### config.mk
export PLATFORM = ihp-sg13g2
export DESIGN_NAME = ram_loader
export DESIGN_NICKNAME = d
export VERILOG_FILES = /design/src/rtl/ram_loader.sv
export SDC_FILE = /design/constraint.sdc
export NUM_CORES = 1
export LEC_CHECK = 0
export BUFFER_PORTS_ARGS = -buffer_cell sg13g2_buf_2
export CAP_MARGIN = 20
export CORE_ASPECT_RATIO = 1.25
export CORE_MARGIN = 22
export CORE_UTILIZATION = 62
export DETAILED_ROUTE_END_ITERATION = 12
export PLACE_DENSITY = 0.85
export SYNTH_ARGS = -nofsm -noshare
export SYNTH_HDL_FRONTEND = slang
export SYNTH_SLANG_ARGS = --single-unit
### constraint.sdc
create_clock -name clk -period 2.65 [get_ports clk]
set_clock_uncertainty 0.15 [all_clocks]
set_input_delay 0.265 -clock clk [delete_from_list [all_inputs] [get_ports clk]]
set_output_delay 0.265 -clock clk [all_outputs]
set_load 0.02 [all_outputs]
### src/rtl/ram_loader.sv
// Boot-time loader: assembles little-endian 16-bit words from a byte stream and writes them to consecutive RAM addresses.
// Optional LOADER_CHECKSUM_EN adds a trailing 16-bit XOR checksum frame field and drives error.
module ram_loader #(
  parameter logic [15:0] BASE_ADDR    = 16'h0000,
  parameter int          WRITE_CYCLES = 2
) (
  input  logic        clk,
  input  logic        rst,
  input  logic        start,
  input  logic [7:0]  byte_in,
  input  logic        byte_valid,
  output logic        byte_ready,
  output logic        initializing,
  output logic [15:0] init_addr,
  output logic [15:0] init_data,
  output logic        init_we,
  output logic        done,
  output logic        error
);

  typedef enum logic [3:0] {
    S_IDLE,
    S_LEN_LO,
    S_LEN_HI,
    S_DAT_LO,
    S_DAT_HI,
    S_WRITE,
`ifdef LOADER_CHECKSUM_EN
    S_CK_LO,
    S_CK_HI,
`endif
    S_DONE
  } state_t;

`ifdef LOADER_CHECKSUM_EN
  localparam state_t S_END = S_CK_LO;
`else
  localparam state_t S_END = S_DONE;
`endif

  localparam logic [3:0] WC_LAST = 4'(WRITE_CYCLES - 1);

  state_t      state, state_next;
  logic [7:0]  lo_byte;
  logic [15:0] count;
  logic [3:0]  wcnt;
  logic        accept;
  logic        start_ok;
  logic        wr_last;

  assign accept   = byte_valid & byte_ready;
  assign start_ok = start & ((state == S_IDLE) | (state == S_DONE));
  assign wr_last  = (state == S_WRITE) && (wcnt == WC_LAST);

  always_ff @(posedge clk or posedge rst) begin
    if (rst) state <= S_IDLE;
    else     state <= state_next;
  end

  always_comb begin
    state_next = state;
    byte_ready = 1'b0;
    init_we    = 1'b0;
    case (state)
      S_IDLE, S_DONE: begin
        if (start) state_next = S_LEN_LO;
      end
      S_LEN_LO: begin
        byte_ready = 1'b1;
        if (byte_valid) state_next = S_LEN_HI;
      end
      S_LEN_HI: begin
        byte_ready = 1'b1;
        if (byte_valid) state_next = ({byte_in, lo_byte} == 16'd0) ? S_END : S_DAT_LO;
      end
      S_DAT_LO: begin
        byte_ready = 1'b1;
        if (byte_valid) state_next = S_DAT_HI;
      end
      S_DAT_HI: begin
        byte_ready = 1'b1;
        if (byte_valid) state_next = S_WRITE;
      end
      S_WRITE: begin
        init_we = 1'b1;
        if (wcnt == WC_LAST) state_next = (count == 16'd1) ? S_END : S_DAT_LO;
      end
`ifdef LOADER_CHECKSUM_EN
      S_CK_LO: begin
        byte_ready = 1'b1;
        if (byte_valid) state_next = S_CK_HI;
      end
      S_CK_HI: begin
        byte_ready = 1'b1;
        if (byte_valid) state_next = S_DONE;
      end
`endif
      default: state_next = S_IDLE;
    endcase
  end

`ifdef LOADER_CHECKSUM_EN
  logic [15:0] csum;
  logic        error_q;
  assign error = error_q;
`else
  assign error = 1'b0;
`endif

  always_ff @(posedge clk or posedge rst) begin
    if (rst) begin
      initializing <= 1'b0;
      done         <= 1'b0;
      init_addr    <= 16'd0;
      init_data    <= 16'd0;
      lo_byte      <= 8'd0;
      count        <= 16'd0;
      wcnt         <= 4'd0;
`ifdef LOADER_CHECKSUM_EN
      csum         <= 16'd0;
      error_q      <= 1'b0;
`endif
    end else begin
      if (start_ok) begin
        initializing <= 1'b1;
        done         <= 1'b0;
        init_addr    <= BASE_ADDR;
`ifdef LOADER_CHECKSUM_EN
        csum         <= 16'd0;
        error_q      <= 1'b0;
`endif
      end
      if ((state_next == S_DONE) && (state != S_DONE)) begin
        initializing <= 1'b0;
        done         <= 1'b1;
      end
      // low bytes are parked in lo_byte so init_data only changes when a full word lands
      if (accept) begin
        case (state)
          S_LEN_HI: count <= {byte_in, lo_byte};
          S_DAT_HI: begin
            init_data <= {byte_in, lo_byte};
`ifdef LOADER_CHECKSUM_EN
            csum      <= csum ^ {byte_in, lo_byte};
`endif
          end
`ifdef LOADER_CHECKSUM_EN
          S_CK_HI:  error_q <= ({byte_in, lo_byte} != csum);
`endif
          default:  lo_byte <= byte_in;
        endcase
      end
      if (state == S_WRITE) wcnt <= wr_last ? 4'd0 : wcnt + 4'd1;
      else                  wcnt <= 4'd0;
      if (wr_last) begin
        init_addr <= init_addr + 16'd1;
        count     <= count - 16'd1;
      end
    end
  end

endmodule
==> impl_metrics.json, run 1 <==
{
  "status": "complete, but fails checks",
  "violations": "max-fanout violations",
  "irDropWorstVdd_uv": 3730,
  "io_pins": 49,
  "insertion_delay_ps": 330,
  "yosys-top-cells-area": "dfrbpq_1 53%, mux2_1 6.7%, o21ai_1 4.5%",
  "power.density_nw_per_um2": 504,
  "grt_pass1_vias": 2757,
  "n_tap_cell": 0,
  "vias_per_cell": 6.39,
  "syn_inst": 334,
  "cts_sinks": 65,
  "yosysTopAreaCellShare": 0.532,
  "cts_resized": 0,
  "clock.fmax_mhz": 601,
  "crit_chain": "nand3b_1, nor3_2, nor2_2, buf_1, buf_1, a21o_1, a21o_1",
  "metal3WireLength_um": 4540,
  "ys.flop_type": "dfrbpq_1",
  "grt_antenna_before_repair": 0,
  "dieArea_um2": 20300,
  "route.metal4.wl_um": 370,
  "slew_headroom": 0.716,
  "worst_path_max_delay_cell": "nand3b_1",
  "gp_congestion": 0.512,
  "clk_pin_slew_worst_paths_ps": 30,
  "drtIter0Drc": 126,
  "critPathKind": "reg -> reg",
  "nets": 428,
  "max_cap_violations": 0,
  "start_util": 0.647,
  "drc": 0,
  "setup_tns_ps": 0,
  "worst_pin_slew_ps": 713,
  "synth_seq_area_share": 0.532,
  "hold_viol": 0,
  "dp_hpwl_um": 8100,
  "cts_buffers": 17,
  "grt_pass1_wl_um": 17300,
  "critPathCaptureType": "flop",
  "cp_max_fo": 8,
  "drt-wirelength-per-cell_um": 25.3,
  "avgSynthCellArea_um2": 17.9,
  "cts_buffer_depth": 2,
  "cp.required_ps": 2720,
  "die_x_um": 132,
  "num_rows": 28,
  "vias": 2742,
  "metal2_length_um": 5930,
  "leakage_nw": 190,
  "synth_largest_area_cell": "dfrbpq_1",
  "slew_violations": 0,
  "cp.arrival_ps": 1730,
  "hold_path_class": "in -> reg",
  "cpPeakStageDelay_ps": 310,
  "n_antenna_cell": 0,
  "drv_fanout": 1,
  "ys_types": 35,
  "cts_root_buf": "buf_4",
  "startpoint_type": "flop",
  "setup_viol": 0,
  "drtPass1Iterations": 4,
  "postRouteWirelength_um": 10900,
  "synth_area_um2": 5990,
  "gr-total-overflow": 0,
  "syn2layout_area_growth_pct": 16.8,
  "htreeDepth": 4,
  "synth-seq-cells": 65,
  "die_h_um": 154,
  "yosysWarnings": 1,
  "port_buffers": 47,
  "min_period_over_period": 0.628,
  "grt_max_degree": 17,
  "drive_gt1_frac": 0.166,
  "syn_nets": 346,
  "rrSetupSlack_ps": 990,
  "grt.total_usage": 0.0752,
  "utilization": 0.756,
  "tritoncts": "done",
  "min_period_ps": 1660,
  "rsz0062_at_grt": "false",
  "coreArea_um2": 9250,
  "ant_nets": 0
}
flip-flops by register name, summed over array words and instances (netlist names):
signal,cells
initializing,1
lo_byte,8
wcnt,4
init_addr,16
state,3
count,16
init_data,16
done,1
placed cells by master (no fill, tap or decap), types with 11 or more instances in the layout:
cell type,count
inv_1,31
a21oi_1,14
a21o_1,11
nand3_1,25
buf_2,48
o21ai_1,30
mux2_1,22
dfrbpq_1,65
nor2_1,26
buf_1,25
buf_8,16
nor3_1,11
nand2_1,27
worst paths after layout:
path | from | end | depth (start not counted)
worst max-delay path | state[2] | init_addr[6] | 7
worst min-delay path | start | state[1] | 4
worst max register to register | state[2] | init_addr[6] | 7
worst min register to register | initializing | initializing | 2
max in group asynchronous | rst | count[9] | 4
min in group asynchronous | rst | init_data[11] | 2
kinds of logic (layout without fill, tap and decap cells):
kind of cell           Yosys count  after routing  synth area share
AO/OA/AOI/OAI                   67             67             0.115
XOR/XNOR                         6              6            0.0146
buffers and inverters           34            129            0.0506
flip-flops                      65             65             0.532
multiplexers                    22             22            0.0667
other                            1              1           0.00121
AND/OR/NAND/NOR                139            139             0.220
report_power, final:
group          internal [mW]  switching (mW)  total, mW
registers               1.80           0.185       1.99
clock network          0.471           0.289      0.761
logic                  0.360           0.413      0.773
total                   2.63           0.887       3.52
through the flow:
stage	power [mW]	cells	setup WS, ps	area [um^2]	hold slack (ps)
3_3_place_gp	2.73	389	1070	6390	151
3_5_place_dp	2.76	389	1020	6390	151
6_report	3.52	429	987	6990	66.4
2_1_floorplan	2.50	334	890	5990	135
4_1_cts	3.54	429	998	6990	56.5
5_1_grt	3.67	429	870	6990	64.5
area by class of cell:
cell class / count / area, um^2
clock buffers: 17 / 392
clock inverters: 15 / 81.6
fillers: 389 / 2260
inverters: 16 / 87.1
multi-input cells: 234 / 2490
flip-flops and latches: 65 / 3180
tie cells: 1 / 7.26
repair buffers: 81 / 748
per-layer routing:
metal | track usage | share of wire | vias up
Metal3 | 0.109 | 0.42 | 54
Metal4 | 0 | 0.034 | 2
Metal2 | 0.204 | 0.55 | 1272
Metal5 | 0 | 0.0023 | -
Metal1 | - | - | 1414
cells in the mapped netlist (all sizes together), types with 7 or more instances:
library cell	number
dfrbpq	65
o21ai	30
nand2	27
nor2	27
nand3	25
mux2	22
buf	18
inv	16
a21oi	15
nor3	12
a21o	11
a22oi	7
nor4	7
worst max-delay path, delay by kind of cell, from the launching register on:
kind	cells	cell delay (ps)
AO/OA/AOI/OAI	2	250
buffers and inverters	2	290
flip-flops	1	240
AND/OR/NAND/NOR	3	630
timing repair:
| item | in CTS | in global routing |
|---|---|---|
| setup buffers | 0 | 0 |
| hold endpoints to repair | 18 | 0 |
| hold buffers | 8 | 0 |
(Power assumes the default switching activity.)
==> run 2: changes to the inputs <==
--- a/config.mk
+++ b/config.mk
@@ -9,9 +9,9 @@
 export CAP_MARGIN = 20
 export CORE_ASPECT_RATIO = 1.25
 export CORE_MARGIN = 22
-export CORE_UTILIZATION = 62
+export CORE_UTILIZATION = 57
 export DETAILED_ROUTE_END_ITERATION = 12
-export PLACE_DENSITY = 0.85
+export PLACE_DENSITY = 0.78
 export SYNTH_ARGS = -nofsm -noshare
 export SYNTH_HDL_FRONTEND = slang
 export SYNTH_SLANG_ARGS = --single-unit
==> constraint.sdc (replaced) <==
create_clock -name clk -period 1.7 [get_ports clk]
set_clock_uncertainty 0.15 [all_clocks]
set_input_delay 0.17 -clock clk [delete_from_list [all_inputs] [get_ports clk]]
set_output_delay 0.17 -clock clk [all_outputs]
set_load 0.02 [all_outputs]
==> run 2 against run 1 <==
  * The flow still finishes with violations (max-fanout violations)
  * Combinational power is 64% higher
  * Largest cell class unchanged
  * Non-clock buffer count rose by 11
  * Count of clock-buffer cells in the layout stayed put
  * Sequential power grew 55%
  * Sequential cell count is the same
  * Via count rose by 2.1%
  * Worst setup slack worse by 800 ps
==> impl_metrics.json, run 2 (synthesis results as in run 1) <==
{
  "n_tap_cell": 0,
  "grt_max_degree": 17,
  "crit_chain": "nand3b_1, nor3_2, buf_2, buf_8, buf_2, nand3_1, o21ai_1",
  "gp_congestion": 0.506,
  "irDropWorstVdd_uv": 10700,
  "dieArea_um2": 21500,
  "slew_headroom": 0.875,
  "gr-total-overflow": 0,
  "ant_nets": 0,
  "tritoncts": "done",
  "setup_tns_ps": 0,
  "nets": 439,
  "min_period_ps": 1510,
  "hold-worst-slack_ps": 51.4,
  "drtPass1Iterations": 4,
  "dp_hpwl_um": 8440,
  "layout_commonest_cell": "dfrbpq_1",
  "grt_pass1_vias": 2780,
  "htreeDepth": 4,
  "cp_max_fo": 8,
  "min_period_over_period": 0.889,
  "hold_viol": 0,
  "setup_viol": 0,
  "critPathCaptureType": "flop",
  "cp.arrival_ps": 1550,
  "io_pins": 49,
  "max_cap_violations": 0,
  "power.density_nw_per_um2": 774,
  "postRouteWirelength_um": 11200,
  "cts_buffers": 17,
  "drtIter0Drc": 128,
  "critPathKind": "reg -> reg",
  "hold_path_class": "in -> reg",
  "ff2ff_path_depth": 7,
  "cp.depth": 7,
  "coreArea_um2": 10300,
  "n_antenna_cell": 0,
  "worst_path_max_delay_cell": "dfrbpq_1",
  "worst_pin_slew_ps": 314,
  "rsz0062_at_grt": "false",
  "drv_fanout": 1,
  "clock.fmax_mhz": 662,
  "leakage_nw": 246,
  "drc": 0,
  "grt_pass1_wl_um": 17700,
  "violations": "max-fanout violations",
  "die_x_um": 136,
  "final_cell_mix": "65 x dfrbpq_1, 51 x buf_2, 31 x inv_1, 30 x o21ai_1, 28 x buf_1",
  "reg_top3": "count: 16 flops, init_addr: 16 flops, init_data: 16 flops",
  "crit_top_cell": "buf_2",
  "slew_violations": 0,
  "cp.buffers_inverters": 3,
  "die_h_um": 159,
  "crit_family": "simple AND/OR/NAND/NOR gates",
  "drive_gt1_frac": 0.177,
  "cts_resized": 0,
  "start_util": 0.579,
  "clk_pin_slew_worst_paths_ps": 30,
  "startpoint_type": "flop",
  "cp.required_ps": 1740,
  "num_rows": 30,
  "grt_antenna_before_repair": 0,
  "hold_depth": 4,
  "cpPeakStageDelay_ps": 250,
  "syn2layout_area_growth_pct": 19.5,
  "vias": 2799,
  "status": "complete, but fails checks",
  "port_buffers": 47,
  "drt-wirelength-per-cell_um": 25.5,
  "cts_root_buf": "buf_4",
  "grt.total_usage": 0.0740,
  "vias_per_cell": 6.36,
  "cts_buffer_depth": 2,
  "cts_sinks": 65,
  "insertion_delay_ps": 330
}
## run 2: cell count changes in the layout (fill, tap and decap cells not counted)
| cell | delta |
|---|---|
| dlygate4sd3_1 | +1 |
| buf_1 | +3 |
| buf_8 | +4 |
| buf_2 | +3 |
## run 2: final timing paths
path | startpoint | end | slack [ps]
worst max-delay path | state[2] | init_addr[2] | 190
worst min-delay path | byte_valid | state[2] | 50
worst max register to register | state[2] | init_addr[2] | 190
worst min register to register | initializing | initializing | 160
max in group asynchronous | rst | init_data[0] | 950
min in group asynchronous | rst | init_addr[9] | 90
## run 2: through the flow
| step | worst slack [ps] | area, um^2 | total power [mW] | util | instances |
|---|---|---|---|---|---|
| 6_report | 190 | 7150 | 5.54 | 0.691 | 440 |
| 5_1_grt | 67.1 | 7150 | 5.78 | 0.691 | 440 |
| 3_5_place_dp | 226 | 6530 | 4.35 | 0.631 | 399 |
| 4_1_cts | 194 | 7150 | 5.56 | 0.691 | 440 |
| 3_3_place_gp | 260 | 6530 | 4.31 | 0.631 | 399 |
| 2_1_floorplan | 34.5 | 5990 | 3.90 | - | 334 |
## run 2: timing repair
| item | in CTS | in global routing |
|---|---|---|
| hold buffers | 9 | 0 |
| hold endpoints to repair | 26 | 0 |
| setup buffers | 0 | 0 |
## run 2: where the power goes
part	internal, mW	switching [mW]	total, mW
clock network	0.734	0.445	1.18
registers	2.81	0.276	3.08
logic	0.591	0.680	1.27
total	4.13	1.40	5.54
## run 2: area by class of cell
| class | count | area, um^2 |
|---|---|---|
| tie cells | 1 | 7.26 |
| fillers | 481 | 3190 |
| clock inverters | 15 | 81.6 |
| clock buffers | 17 | 392 |
| multi-input cells | 234 | 2490 |
| repair buffers | 92 | 907 |
| flip-flops and latches | 65 | 3180 |
| inverters | 16 | 87.1 |
## run 2: worst reg2reg max path: cells and delay by family, from the launching register on
| kind | cells | stage delay (ps) |
|---|---|---|
| simple gates | 3 | 490 |
| buf+inv | 3 | 370 |
| flops | 1 | 250 |
| compound gates | 1 | 110 |
## run 2: layer usage
metal	global-route usage	wire length, um	vias to the layer above
Metal1	-	-	1438
Metal3	0.104	4470	84
Metal4	0.000429	503	0
Metal5	0	0	-
Metal2	0.202	6230	1277
